### src/rtl/instr_fetch.sv
// instr_fetch: single-outstanding instruction fetcher (IDLE/REQ/VALID) with branch redirect.
// Latency: word valid the cycle after mem_ack; two cycles from IDLE at best, one word per two cycles steady.
// Backpressure: stall holds the VALID word; dma_busy blocks new requests but never withdraws an issued one.
// Option macro FETCH_TIMEOUT_EN: abort a request after TIMEOUT_CYC cycles without mem_ack and pulse fetch_err.
module instr_fetch #(
  parameter int                ADDR_W      = 10,
  parameter logic [ADDR_W-1:0] RESET_PC    = '0,
  parameter int                TIMEOUT_CYC = 255
) (
  input  logic              clk,
  input  logic              rst_n,
  input  logic              dma_busy,
  output logic              mem_req,
  output logic [ADDR_W-1:0] mem_addr,
  input  logic              mem_ack,
  input  logic [31:0]       mem_rdata,
  input  logic              stall,
  input  logic              branch_valid,
  input  logic [ADDR_W-1:0] branch_target,
  output logic              instr_valid,
  output logic [31:0]       instr,
  output logic [5:0]        opcode,
  output logic [ADDR_W-1:0] pc_out,
  output logic              fetch_err
);

  typedef enum logic [1:0] {
    S_IDLE  = 2'd0,
    S_REQ   = 2'd1,
    S_VALID = 2'd2
  } state_t;

  state_t            state;
  state_t            state_nxt;
  logic [ADDR_W-1:0] pc;
  logic [ADDR_W-1:0] addr_q;
  logic              branch_pend;
  logic [31:0]       instr_q;
  logic [ADDR_W-1:0] pc_out_q;
  logic              ack_take;
  logic              timeout_hit;

  // An ack is only accepted when no redirect is pending or arriving; otherwise the word is stale.
  assign ack_take = (state == S_REQ) && mem_ack && !branch_pend && !branch_valid;

`ifdef FETCH_TIMEOUT_EN
  localparam int TW = $clog2(TIMEOUT_CYC + 1);

  logic [TW-1:0] tcnt;
  logic          fetch_err_q;

  // Abort on the TIMEOUT_CYC-th REQ cycle that still has no ack; an ack in that cycle wins.
  assign timeout_hit = (state == S_REQ) && !mem_ack && (tcnt == TW'(TIMEOUT_CYC - 1));

  // Count REQ cycles from entry; cleared whenever REQ is not held over into the next cycle.
  always_ff @(posedge clk or negedge rst_n) begin
    if (!rst_n) begin
      tcnt        <= '0;
      fetch_err_q <= 1'b0;
    end else begin
      fetch_err_q <= timeout_hit;
      if ((state == S_REQ) && (state_nxt == S_REQ)) begin
        tcnt <= tcnt + 1'b1;
      end else begin
        tcnt <= '0;
      end
    end
  end

  assign fetch_err = fetch_err_q;
`else
  logic unused_timeout;

  // Without the timeout option a request waits for its ack forever and never reports an error.
  assign timeout_hit    = 1'b0;
  assign fetch_err      = 1'b0;
  assign unused_timeout = (TIMEOUT_CYC != 0);
`endif

  // State register; reset lands in IDLE immediately so mem_req drops without waiting for a clock.
  always_ff @(posedge clk or negedge rst_n) begin
    if (!rst_n) begin
      state <= S_IDLE;
    end else begin
      state <= state_nxt;
    end
  end

  // Next-state: redirects win over starting a request; an issued request ends only on ack or timeout.
  always_comb begin
    state_nxt = state;
    case (state)
      S_IDLE: begin
        if (!branch_valid && !dma_busy) begin
          state_nxt = S_REQ;
        end
      end
      S_REQ: begin
        if (mem_ack) begin
          state_nxt = ack_take ? S_VALID : S_IDLE;
        end else if (timeout_hit) begin
          state_nxt = S_IDLE;
        end
      end
      S_VALID: begin
        if (branch_valid) begin
          state_nxt = S_IDLE;
        end else if (!stall) begin
          state_nxt = dma_busy ? S_IDLE : S_REQ;
        end
      end
      default: state_nxt = S_IDLE;
    endcase
  end

  // Moore outputs decoded purely from the state register.
  always_comb begin
    mem_req     = 1'b0;
    instr_valid = 1'b0;
    case (state)
      S_REQ:   mem_req     = 1'b1;
      S_VALID: instr_valid = 1'b1;
      default: ;
    endcase
  end

  // PC, issued-address latch, pending-branch flag and the instruction output registers.
  always_ff @(posedge clk or negedge rst_n) begin
    if (!rst_n) begin
      pc          <= RESET_PC;
      addr_q      <= RESET_PC;
      branch_pend <= 1'b0;
      instr_q     <= '0;
      pc_out_q    <= '0;
    end else begin
      if (branch_valid) begin
        pc <= branch_target;
      end else if (ack_take) begin
        pc <= pc + 1'b1;
      end

      // Latch the address only when a request starts so a mid-request redirect cannot move it.
      if ((state != S_REQ) && (state_nxt == S_REQ)) begin
        addr_q <= pc;
      end

      if (state == S_REQ) begin
        if (mem_ack || timeout_hit) begin
          branch_pend <= 1'b0;
        end else if (branch_valid) begin
          branch_pend <= 1'b1;
        end
      end else begin
        branch_pend <= 1'b0;
      end

      if (ack_take) begin
        instr_q  <= mem_rdata;
        pc_out_q <= pc;
      end
    end
  end

  assign mem_addr = addr_q;
  assign instr    = instr_q;
  assign opcode   = instr_q[31:26];
  assign pc_out   = pc_out_q;

endmodule

### config.mk
export PLATFORM = ihp-sg13g2
export DESIGN_NAME = instr_fetch
export DESIGN_NICKNAME = d
export VERILOG_FILES = /design/src/rtl/instr_fetch.sv
export SDC_FILE = /design/constraint.sdc
export NUM_CORES = 1
export LEC_CHECK = 0
export BUFFER_PORTS_ARGS = -buffer_cell sg13g2_buf_4
export CORE_UTILIZATION = 50
export DETAILED_ROUTE_END_ITERATION = 6
export GPL_ROUTABILITY_DRIVEN = 0
export PLACE_DENSITY = 0.82
export SLEW_MARGIN = 5
export SYNTH_ARGS = -nofsm -noshare
export SYNTH_HDL_FRONTEND = slang
export SYNTH_SLANG_ARGS = --single-unit
### constraint.sdc
create_clock -name clk -period 1.6 [get_ports clk]
set_input_delay 0.16 -clock clk [delete_from_list [all_inputs] [get_ports clk]]
set_output_delay 0.16 -clock clk [all_outputs]
set_load 0.005 [all_outputs]
==> key figures, run 1 <==
Outcome
  – Outcome: finished, violations left
  – Failing checks: max-fanout violations

Min path
  – HP Class: in -> reg
  – Worst hold path depth: 3
  – Hold endpoint: pc[3]
  – Hold_sp: branch_target[3]

Clock tree
  – Number of setup buffers added after CTS: 0
  – Clock root buffer: buf_4
  – Clk sink count: 65
  – CTS max path bufs: 2
  – TritonCTS clock tree: built
  – Num CTS Buffers: 17
  – CTS clock-pin slew for the worst setup and hold paths: ~0.03 ns
  – Clock network latency to the later pin of the worst-skew pair: 0.32 ns
  – H-tree depth: 4

Pwr
  – Cell-internal power: 4.41 mW
  – Combinational cell fraction of total power: 20.5%
  – Psw: 0.968 mW
  – Leak Pwr: 205 nW
  – Power Density: 749 nW/um2
  – Reg power frac: 56.5%
  – Sw frac: 18.0%
  – Worst VDD drop: 6150 uV
  – Clk pwr share: 23.0%

Place
  – Pre-CTS setup slack: 0.344 ns
  – Hpwl dp: 7.85 mm
  – PortBufs: ~110

Finish
  – Inserted Diodes: 0
  – Area growth syn-to-layout: 44.8%
  – Share of cells above drive strength 1: between 30% and 40%
  – Fillers: 370
  – Multi-input gate area: ~1500 um2
  – Total Nets Final: 396
  – Register area: 3180 um2

Synthesis
  – Part of the Yosys area used for sequential elements: 64.2%
  – Cell Area, Synth: 4960 um2
  – Most common cell in the netlist: dfrbpq_1
  – Post-synth top flop: dfrbpq_1
  – Yosys reg bits: 65
  – Ys Warns: 1
  – Post-synth top area cell: dfrbpq_1
  – Post-synthesis net count: 250
  – Yosys cell types: 26
  – Cell count after synthesis: 202
  – Post-synth top cells: dfrbpq_1 (65), mux2_1 (46), nand2_1 (15)
  – Area share of the largest cell type after synthesis: between 60% and 70%
  – Leading post-synthesis cells by cell area: dfrbpq_1 (64%), mux2_1 (17%), xnor2_1 (2.6%), o21ai_1 (2.6%), nand2_1 (2.2%)
  – Synthesized area per cell: 24.6 um2

Routing
  – Initial DRC count: 110
  – Metal4 Routed Length: about 28 um
  – Metal3 Routed Length: approximately 4.4 mm
  – TritonRoute pass-1 iters: 4
  – DR vias: 1,894
  – DRT antenna net count: 0
  – DRC viols: 0
  – Via density: between 5 and 6
  – Metal2 Routed Length: 5.37 mm
  – Mean routed wirelength per cell: between 20 and 30 um
  – Routed WL: 9.81 mm

STA
  – Final Hold Vio Count: 0
  – Final setup vio count: 0
  – Worst Tran Pin Value: 0.319 ns
  – Fmax: 0.663 GHz
  – Post-route minimum period: 1.51 ns
  – Fin crit share: 94.3%
  – Post-layout worst setup margin: 0.0908 ns
  – Worst clock skew: 0.00315 ns
  – Setup TNS Final: 0 ns
  – Pins over their fanout limit: 1
  – Max-slew violations: 0
  – RSZ-0062 raised after global routing: no
  – Slew HR: between 80 and 90%

Critical path
  – R2R setup slack: 0.13 ns
  – CP startpoint kind: input pin
  – Crit path top cell by count: dlygate4sd3_1
  – CP Data Required Time: 1.80 ns
  – Reg-to-reg endpoint: pc[8]
  – Critical Path Max Stage Delay: approximately 0.38 ns
  – Crit path DAT: ~1.7 ns
  – FF-to-FF path depth: 5
  – FF-to-FF Start: pc[3]
  – Crit-path slowest cell: dlygate4sd3_1
  – Crit Path Category: in -> reg
  – Worst path cell trace: dlygate4sd3_1 -> buf_4 -> nand3b_1 -> buf_1 -> nor4_2 -> xnor2_1 -> o21ai_1 -> dlygate4sd3_1
  – Setup crit end kind: flip-flop
  – CP max FO: 6

Floorplan
  – IO Pins: around 110
  – Core footprint: approximately 9300 um2
  – Cell row count: 25
  – Full die area: 18,100 um2
  – Die height: roughly 130 um
  – Die width: 135 um
  – TAP cells: 0
  – Initial Utilization: roughly 53%

Global route
  – Global Route Usage Sum: 7.55%
  – Vias in the first global route: 2,052
  – Pin count of the biggest net entering global routing: 17
  – Initial antenna violation count: 0
  – Grt ovf: 0
  – Global-route wire length before repair: about 15 mm

Run
  – Max_cap viols: 0
[power by group through the flow]
stage / registers (mW) / logic [mW] / clock network [mW]
6_report: 3.04 / 1.10 / 1.24
5_1_grt: 3.09 / 1.19 / 1.33
4_1_cts: 3.05 / 1.12 / 1.27
3_5_place_dp: 3.06 / 1.10 / 0
3_3_place_gp: 3.06 / 1.07 / 0
2_1_floorplan: 3.01 / 0.347 / 0
[worst max path at each step]
stage,endpoint,slack [ns],cells after the start,from
2_1_floorplan,pc_out[3],0.64,6,state[0]
3_3_place_gp,instr[3],0.39,6,mem_ack
6_report,pc[8],0.09,8,mem_ack
4_1_cts,pc[8],0.06,8,mem_ack
3_5_place_dp,instr[30],0.34,6,mem_ack
5_1_grt,pc[8],0.02,8,mem_ack
[kinds of logic after synthesis]
group	count (synthesis)	synth area share, %
AO/OA/AOI/OAI	16	3.04
multiplexers	48	17.6
AND/OR/NAND/NOR	40	7.17
XOR/XNOR	9	2.63
flip-flops	65	64.2
buffers and inverters	23	5.19
other	1	0.146
[layer usage]
layer   share of wire (%)  vias to the layer above  GRT usage [%]
Metal1                  -                     1052              -
Metal2                 55                      836           19.3
Metal3                 45                        6           11.7
Metal4               0.29                        0              0
Metal5                  0                        -              0
[critical path, delay by kind of cell]
family | cells | cell delay (ns)
and+or+nand+nor | 2 | 0.35
buffers and inverters | 4 | 0.99
AOI/OAI and AO/OA | 1 | 0.08
xor gates and xnor gates | 1 | 0.13
[stage by stage]
stage               power, mW  hold slack [ns]  cell area, um2  util, %  cells
floorplan                3.36            0.219            4960        -    202
global placement         4.13            0.275            6470     69.2    315
detailed placement       4.16            0.282            6470     69.2    315
CTS                      5.43          0.00160            7110     76.0    357
global route             5.61          0.00108            7180     76.9    361
finish                   5.38           0.0133            7180     76.9    361
[cell usage in the layout (no fill, tap or decap), types with 2 or more instances in the layout]
| cell | instances |
|---|---|
| nand3_1 | 2 |
| mux2_1 | 46 |
| buf_4 | 109 |
| buf_2 | 2 |
| dfrbpq_1 | 65 |
| dlygate4sd3_1 | 14 |
| nand4_1 | 2 |
| buf_8 | 16 |
| inv_1 | 20 |
| mux2_2 | 2 |
| nor4_1 | 4 |
| xnor2_1 | 9 |
| buf_1 | 21 |
| nand2_1 | 15 |
| nand2b_1 | 2 |
| o21ai_1 | 14 |
| nor2b_1 | 4 |
| nor3_1 | 5 |
[what timing repair did]
action / 4_1_cts / 5_1_grt
endpoints found under the setup margin: 0 / 1
gates resized for setup: 0 / 1
endpoints found under the hold margin: 9 / 4
hold buffers: 10 / 4
[area by class of cell]
| class | count | share of cell area [%] |
|---|---|---|
| clock buffer | 17 | 5.46 |
| clock inverter | 15 | 1.14 |
| inverter | 5 | 0.379 |
| multi-input combinational | 113 | 21.2 |
| sequential | 65 | 44.3 |
| tie | 1 | 0.101 |
| timing repair buffer | 145 | 27.4 |
[sequential cells by signal (all words and copies together) (netlist names)]
| signal | cells |
|---|---|
| pc | 10 |
| pc_out | 10 |
| branch_pend | 1 |
| mem_addr | 10 |
| state | 2 |
| instr | 32 |
Note: power is estimated with default switching activity, not from simulation.
==> run 2, diff against run 1 <==
--- a/config.mk
+++ b/config.mk
@@ -10,6 +10,7 @@
 export DETAILED_ROUTE_END_ITERATION = 6
 export GPL_ROUTABILITY_DRIVEN = 0
 export PLACE_DENSITY = 0.82
+export SETUP_SLACK_MARGIN = 0.4
 export SLEW_MARGIN = 5
 export SYNTH_ARGS = -nofsm -noshare
 export SYNTH_HDL_FRONTEND = slang
==> key figures, run 2 (synthesis results as in run 1) <==
Global route
  – Grt ovf: 0 (unchanged)
  – Pin count of the biggest net entering global routing: 17 (unchanged)
  – Global Route Usage Sum: 7.68% (+0.14 points)
  – Initial antenna violation count: 0 (unchanged)
  – Vias in the first global route: 2,065 (+0.63%)
  – Global-route wire length before repair: 15.0 mm (+1.5%)

Floorplan
  – Initial Utilization: 53.1% (unchanged)
  – Core footprint: 9340 um2 (unchanged)
  – Full die area: 18,100 um2 (unchanged)
  – Cell row count: 25 (unchanged)
  – IO Pins: 109 (unchanged)
  – TAP cells: 0 (unchanged)
  – Die width: 135 um (unchanged)
  – Die height: 135 um (unchanged)

Routing
  – Via density: 5.29 (+0.75%)
  – Routed WL: 10.1 mm (+2.8%)
  – DRT antenna net count: 0 (unchanged)
  – TritonRoute pass-1 iters: 4 (unchanged)
  – Initial DRC count: 117 (+6.4%)
  – DRC viols: 0 (unchanged)
  – DR vias: 1,924 (+1.6%)
  – Mean routed wirelength per cell: 27.7 um (+1.9%)

STA
  – Worst clock skew: 0.00440 ns (+0.00126 ns)
  – Slew HR: 90.7% (+3.4 points)
  – Final setup vio count: 0 (unchanged)
  – Fin crit share: 73.0% (-21 points)
  – Setup TNS Final: 0 ns (unchanged)
  – RSZ-0062 raised after global routing: no
  – Post-route minimum period: 1.17 ns (-0.341 ns)
  – Worst Tran Pin Value: 0.234 ns (-0.0850 ns)
  – Fmax: 0.856 GHz (+29%)
  – Pins over their fanout limit: 1 (unchanged)
  – Max-slew violations: 0 (unchanged)
  – Final Hold Vio Count: 0 (unchanged)
  – Hold slack final: 0.0129 ns (-0.000334 ns)

Critical path
  – Worst path cell trace: dlygate4sd3_1 -> buf_4 -> nand3b_1 -> buf_1 -> buf_1 -> nor4_1 -> xnor2_1 -> o21ai_1
  – Crit path max-delay family: buffers and inverters
  – Critical Path Max Stage Delay: 0.35 ns (-0.03 ns)
  – Crit path top cell by count: buf_1
  – FF-to-FF path depth: 6 (+1)
  – CP max FO: 5 (-1)
  – Crit path DAT: 1.37 ns (-0.34 ns)
  – Crit Path Category: in -> reg
  – Worst path bufs/invs: 4 (unchanged)
  – Setup crit end kind: flip-flop
  – CP Data Required Time: 1.80 ns (about the same)
  – CP startpoint kind: input pin
  – Worst path depth: 8 (unchanged)
  – Crit-path slowest cell: dlygate4sd3_1

Clock tree
  – H-tree depth: 4 (unchanged)
  – CTS clock-pin slew for the worst setup and hold paths: 0.03 ns (about the same)
  – TritonCTS clock tree: built
  – Clock network latency to the later pin of the worst-skew pair: 0.32 ns (about the same)
  – CTS max path bufs: 2 (unchanged)
  – Num CTS Buffers: 17 (unchanged)
  – Clk sink count: 65 (unchanged)
  – Clock root buffer: buf_4

Place
  – PortBufs: 107 (unchanged)
  – Dpl cell area: 6470 um2 (unchanged)
  – Hpwl dp: 7.85 mm (unchanged)

Min path
  – Worst hold path depth: 3 (unchanged)
  – HP Class: in -> reg

Pwr
  – Worst VDD drop: 6150 uV (about the same)
  – Leak Pwr: 203 nW (-0.90%)
  – Power Density: 747 nW/um2 (-0.24%)

Finish
  – Commonest non-fill, non-tap cell in the layout: buf_4
  – Post-layout instance area: 7220 um2 (+0.53%)
  – Share of cells above drive strength 1: 37.4% (+1.4 points)
  – Largest register FFs: 32 (unchanged)
  – Inserted Diodes: 0 (unchanged)
  – Most frequent cells in the layout: buf_4 (110), dfrbpq_1 (65), mux2_1 (46), inv_1 (20), buf_1 (18)
  – Area growth syn-to-layout: 45.5%
  – Total Nets Final: 399 (+0.76%)

Outcome
  – Outcome: finished, violations left
  – Failing checks: max-fanout violations

Run
  – Max_cap viols: 0 (unchanged)
run 2: per-stage QoR:
step | util, % | total power, mW | std cells | worst slack [ns]
floorplan | - | 3.36 | 202 | 0.642
global placement | 69.2 | 4.13 | 315 | 0.386
detailed placement | 69.2 | 4.16 | 315 | 0.344
CTS | 76.3 | 5.44 | 359 | 0.477
global route | 77.3 | 5.63 | 364 | 0.350
finish | 77.3 | 5.40 | 364 | 0.431
run 2: worst register-to-register path: stages, from the launching register on:
cell and delay, ns:
dfrbpq_1 0.22, nand3b_1 0.12, buf_1 0.09, buf_1 0.12
nor4_1 0.25, xnor2_1 0.15, o21ai_1 0.07
run 2: worst paths after layout:
kind | startpoint | end | slack [ns]
min in group asynchronous | rst_n | instr[9] | 0.40
hold reg to reg | mem_addr[8] | mem_addr[8] | 0.29
setup / recovery | mem_ack | pc[7] | 0.43
max in group asynchronous | rst_n | pc[5] | 0.69
setup reg to reg | state[0] | pc[7] | 0.47
hold / removal | branch_target[3] | pc[3] | 0.01
run 2: routing by layer:
metal   up-vias  wire length (um)  GRT usage, %  share of wire [%]
Metal1     1062                 -             -                  -
Metal2      856              5620          19.9                 56
Metal3        6              4440          11.8                 44
Metal4        0                24             0               0.24
Metal5        -                 0             0                  0
run 2: layout make-up:
| class | count | area, um2 |
|---|---|---|
| tie cells | 1 | 7.26 |
| inverters | 5 | 27.2 |
| clock buffers | 17 | 392 |
| clock inverters | 15 | 81.6 |
| repair buffers | 148 | 2000 |
| fillers | 369 | 2120 |
| multi-input cells | 113 | 1520 |
| flip-flops and latches | 65 | 3180 |
run 2: power by group:
group          internal, mW  switching, mW  total, mW
clock network         0.779          0.467       1.25
registers              2.84          0.200       3.04
logic                 0.792          0.314       1.11
total                  4.41          0.982       5.40
run 2: what timing repair did:
action | 4_1_cts | 5_1_grt
setup buffers | 2 | 1
hold buffers | 10 | 4
setup endpoints to repair | 36 | 3
hold endpoints to repair | 9 | 4
pin swaps | 1 | 1
cloned | 0 | 0
gates resized for setup | 4 | 2
==> run 3, diff against run 2 <==
--- a/config.mk
+++ b/config.mk
@@ -5,6 +5,7 @@
 export SDC_FILE = /design/constraint.sdc
 export NUM_CORES = 1
 export LEC_CHECK = 0
+export ABC_AREA = 1
 export BUFFER_PORTS_ARGS = -buffer_cell sg13g2_buf_4
 export CORE_UTILIZATION = 50
 export DETAILED_ROUTE_END_ITERATION = 6
==> constraint.sdc (replaced) <==
create_clock -name clk -period 1.21 [get_ports clk]
set_input_delay 0.121 -clock clk [delete_from_list [all_inputs] [get_ports clk]]
set_output_delay 0.121 -clock clk [all_outputs]
set_load 0.005 [all_outputs]
==> key figures, run 3 <==
Outcome
  – Failing checks: max-fanout violations
  – Outcome: finished, violations left

Synthesis
  – Cell count after synthesis: 229 (+13%)
  – Synthesized area per cell: 21.3 um2 (-13%)
  – Cell Area, Synth: 4870 um2 (-1.8%)
  – Part of the Yosys area used for sequential elements: 65.4% (+1.2 points)
  – Compound-Gate Fraction of Synth Area: 7.82% (+4.8 points)
  – Yosys cell types: 22 (-15%)
  – Simple-gate share of the synthesized area: 9.28% (+2.1 points)
  – Yosys reg bits: 65 (unchanged)
  – Post-synth top area cell: dfrbpq_1
  – Post-synthesis net count: 277 (+11%)
  – Ys Warns: 1 (unchanged)
  – Combinational family with the most area after synthesis: multiplexers
  – Post-synth top cells: dfrbpq_1 (65), nand2_1 (35), mux2_1 (32)
  – Post-synth top flop: dfrbpq_1
  – Mux share of post-synthesis cell area: 11.9% (-5.7 points)
  – Area share of xor/xnor cells in the synthesized design: 0.894% (-1.7 points)
  – Most common cell in the netlist: dfrbpq_1
  – Area share of the largest cell type after synthesis: 65.4% (+1.2 points)
  – Leading post-synthesis cells by cell area: dfrbpq_1 (65%), mux2_1 (12%), nand2_1 (5.2%), o21ai_1 (5.2%), buf_1 (1.9%)

Pwr
  – Total Power: 7.79 mW (+44%)
  – Worst VDD drop: 9760 uV (+59%)
  – Leak Pwr: 165 nW (-19%)
  – Power Density: 895 nW/um2 (+20%)

STA
  – Fmax: 0.896 GHz
  – Worst Tran Pin Value: 0.280 ns (+0.0459 ns)
  – Final setup vio count: 0 (unchanged)
  – Slew HR: 88.8% (-1.8 points)
  – Max-slew violations: 0 (unchanged)
  – Setup TNS Final: 0 ns (unchanged)
  – Fin crit share: 92.2%
  – RSZ-0062 raised after global routing: yes
  – Worst clock skew: 0.0101 ns (+0.00569 ns)
  – Post-route minimum period: 1.12 ns
  – Pins over their fanout limit: 1 (unchanged)
  – Final Hold Vio Count: 0 (unchanged)

Routing
  – DR vias: 2,925 (+52%)
  – Mean routed wirelength per cell: 40.6 um (+47%)
  – Metal2 Routed Length: 9.81 mm (+75%)
  – Metal3 Routed Length: 6.94 mm (+56%)
  – Routed WL: 18.4 mm (+83%)
  – DRC viols: 0 (unchanged)
  – DRT antenna net count: 0 (unchanged)
  – TritonRoute pass-1 iters: 4 (unchanged)
  – Top Metal Used: Metal5
  – Initial DRC count: 260 (+120%)
  – Metal4 Routed Length: 1.63 mm (+6700%)
  – Via density: 6.44 (+22%)

Clock tree
  – TritonCTS clock tree: built
  – Num CTS Buffers: 17 (unchanged)
  – Clk sink count: 65 (unchanged)
  – H-tree depth: 4 (unchanged)
  – Clock root buffer: buf_4
  – CTS clock-pin slew for the worst setup and hold paths: 0.04 ns (about the same)
  – Clock network latency to the later pin of the worst-skew pair: 0.33 ns (about the same)
  – CTS max path bufs: 2 (unchanged)

Critical path
  – FF-to-FF Start: state[0]
  – Crit path DAT: 1.29 ns (-0.08 ns)
  – Crit-path slowest cell: dfrbpq_2
  – Critical Path Max Stage Delay: 0.20 ns (-0.15 ns)
  – CP startpoint kind: flip-flop
  – FF-to-FF path depth: 8 (+2)
  – Worst path bufs/invs: 4 (unchanged)
  – Setup crit end kind: flip-flop
  – Reg-to-reg endpoint: mem_addr[9]
  – CP Data Required Time: 1.38 ns (-0.42 ns)
  – R2R setup slack: 0.09 ns (-0.38 ns)
  – Worst path cell trace: inv_4 -> buf_8 -> buf_8 -> nand2_2 -> nor2_2 -> nand2_2 -> buf_8 -> o21ai_1
  – Crit path top cell by count: buf_8
  – Crit Path Category: reg -> reg
  – CP max FO: 6 (+1)
  – Crit path max-delay family: buffers and inverters

Finish
  – Share of cells above drive strength 1: 44.9% (+7.6 points)
  – Final Non-Filler Cells: 454 (+25%)
  – Fillers: 159 (-57%)
  – Commonest non-fill, non-tap cell in the layout: buf_4
  – Largest register FFs: 32 (unchanged)
  – Inserted Diodes: 0 (unchanged)
  – Area growth syn-to-layout: 78.7%
  – Total Nets Final: 489 (+23%)
  – Most frequent cells in the layout: buf_4 (109), dfrbpq_1 (52), dlygate4sd3_1 (38), buf_8 (33), mux2_1 (32)

Floorplan
  – IO Pins: 109 (unchanged)
  – Initial Utilization: 52.4% (-0.72 points)
  – Die height: 134 um (-0.68%)
  – Full die area: 17,900 um2 (-1.4%)
  – Cell row count: 25 (unchanged)
  – TAP cells: 0 (unchanged)
  – Core footprint: 9300 um2 (-0.49%)
  – Die width: 134 um (-0.68%)

Run
  – Max_cap viols: 0 (unchanged)

Global route
  – Global-route wire length before repair: 21.3 mm (+42%)
  – Global Route Usage Sum: 11.2% (+3.5 points)
  – Initial antenna violation count: 0 (unchanged)
  – Pin count of the biggest net entering global routing: 17 (unchanged)
  – Vias in the first global route: 2,704 (+31%)
  – Grt ovf: 0 (unchanged)

Place
  – PortBufs: 107 (unchanged)
  – Hpwl dp: 8.38 mm (+6.8%)
  – DP Cell Count: 352 (+12%)

Min path
  – Worst hold path depth: 3 (unchanged)
  – Hold endpoint: pc[9]
  – Hold_sp: branch_target[9]
  – HP Class: in -> reg
==> run 3: cell count changes after synthesis, sizes merged, moves of 2 or more <==
cell	change
a22oi	+8
nor4	-5
nand3	+4
o21ai	+14
nand2	+22
nor2b	-3
nand4	-2
nor2	+5
mux2	-16
nor3	-2
xnor2	-6
inv	+12
a21oi	+2
==> run 3: stage by stage <==
stage / setup slack, ns / hold slack, ns / utilization, % / cell area, um2
CTS: 0.203 / 0.00439 / 88.2 / 8200
floorplan: 0.215 / 0.218 / - / 4920
detailed placement: 0.135 / 0.284 / 70.8 / 6580
global route: 0.0756 / 0.00743 / 93.6 / 8700
global placement: 0.212 / 0.282 / 70.7 / 6580
finish: 0.0940 / 0.0315 / 93.6 / 8700
==> run 3: cells by family after synthesis <==
| group | Yosys count |
|---|---|
| XOR/XNOR | 3 |
| buffers and inverters | 33 |
| other | 1 |
| AO/OA/AOI/OAI | 40 |
| flip-flops | 65 |
| multiplexers | 32 |
| AND/OR/NAND/NOR | 55 |
==> run 3: final cells by class <==
type,instances,area (um2),share of cell area (%)
repair buffers,209,3350,38.5
flip-flops and latches,65,3210,36.9
multi-input cells,130,1540,17.7
clock buffers,17,392,4.50
inverters,17,116,1.33
clock inverters,15,81.6,0.938
tie cells,1,7.26,0.0834
==> run 3: repair_timing <==
item                                    4_1_cts  5_1_grt
setup buffers                                14       18
hold buffers                                 37        1
endpoints found under the setup margin       60       79
gates resized for setup                      60       50
endpoints found under the hold margin        36        1
pin swaps                                    11       16
==> run 3: worst register-to-register path: stages, from the launching register on <==
cell,delay [ns]
dfrbpq_2,0.20
inv_4,0.04
buf_8,0.07
buf_8,0.07
nand2_2,0.05
nor2_2,0.09
nand2_2,0.15
buf_8,0.13
o21ai_1,0.16
==> run 3: how the worst max path moves through the flow <==
| stage | depth (start not counted) | from | to |
|---|---|---|---|
| final | 8 | state[0] | mem_addr[9] |
| after global routing | 8 | state[0] | mem_addr[9] |
| after global placement | 6 | state[0] | instr[11] |
| after detailed placement | 9 | state[0] | pc_out[0] |
| after floorplan | 8 | pc[1] | pc[9] |
| after CTS | 8 | pc[0] | pc[9] |
==> run 3: routing by layer <==
layer	track usage, %	vias to the layer above
Metal5	0	-
Metal2	30.8	1452
Metal1	-	1265
Metal3	15.5	203
Metal4	0.289	5
==> run 3: report_power, final <==
| group | switching [mW] | total, mW | internal (mW) |
|---|---|---|---|
| clock network | 0.728 | 1.76 | 1.03 |
| registers | 0.346 | 4.12 | 3.77 |
| logic | 0.721 | 1.91 | 1.19 |
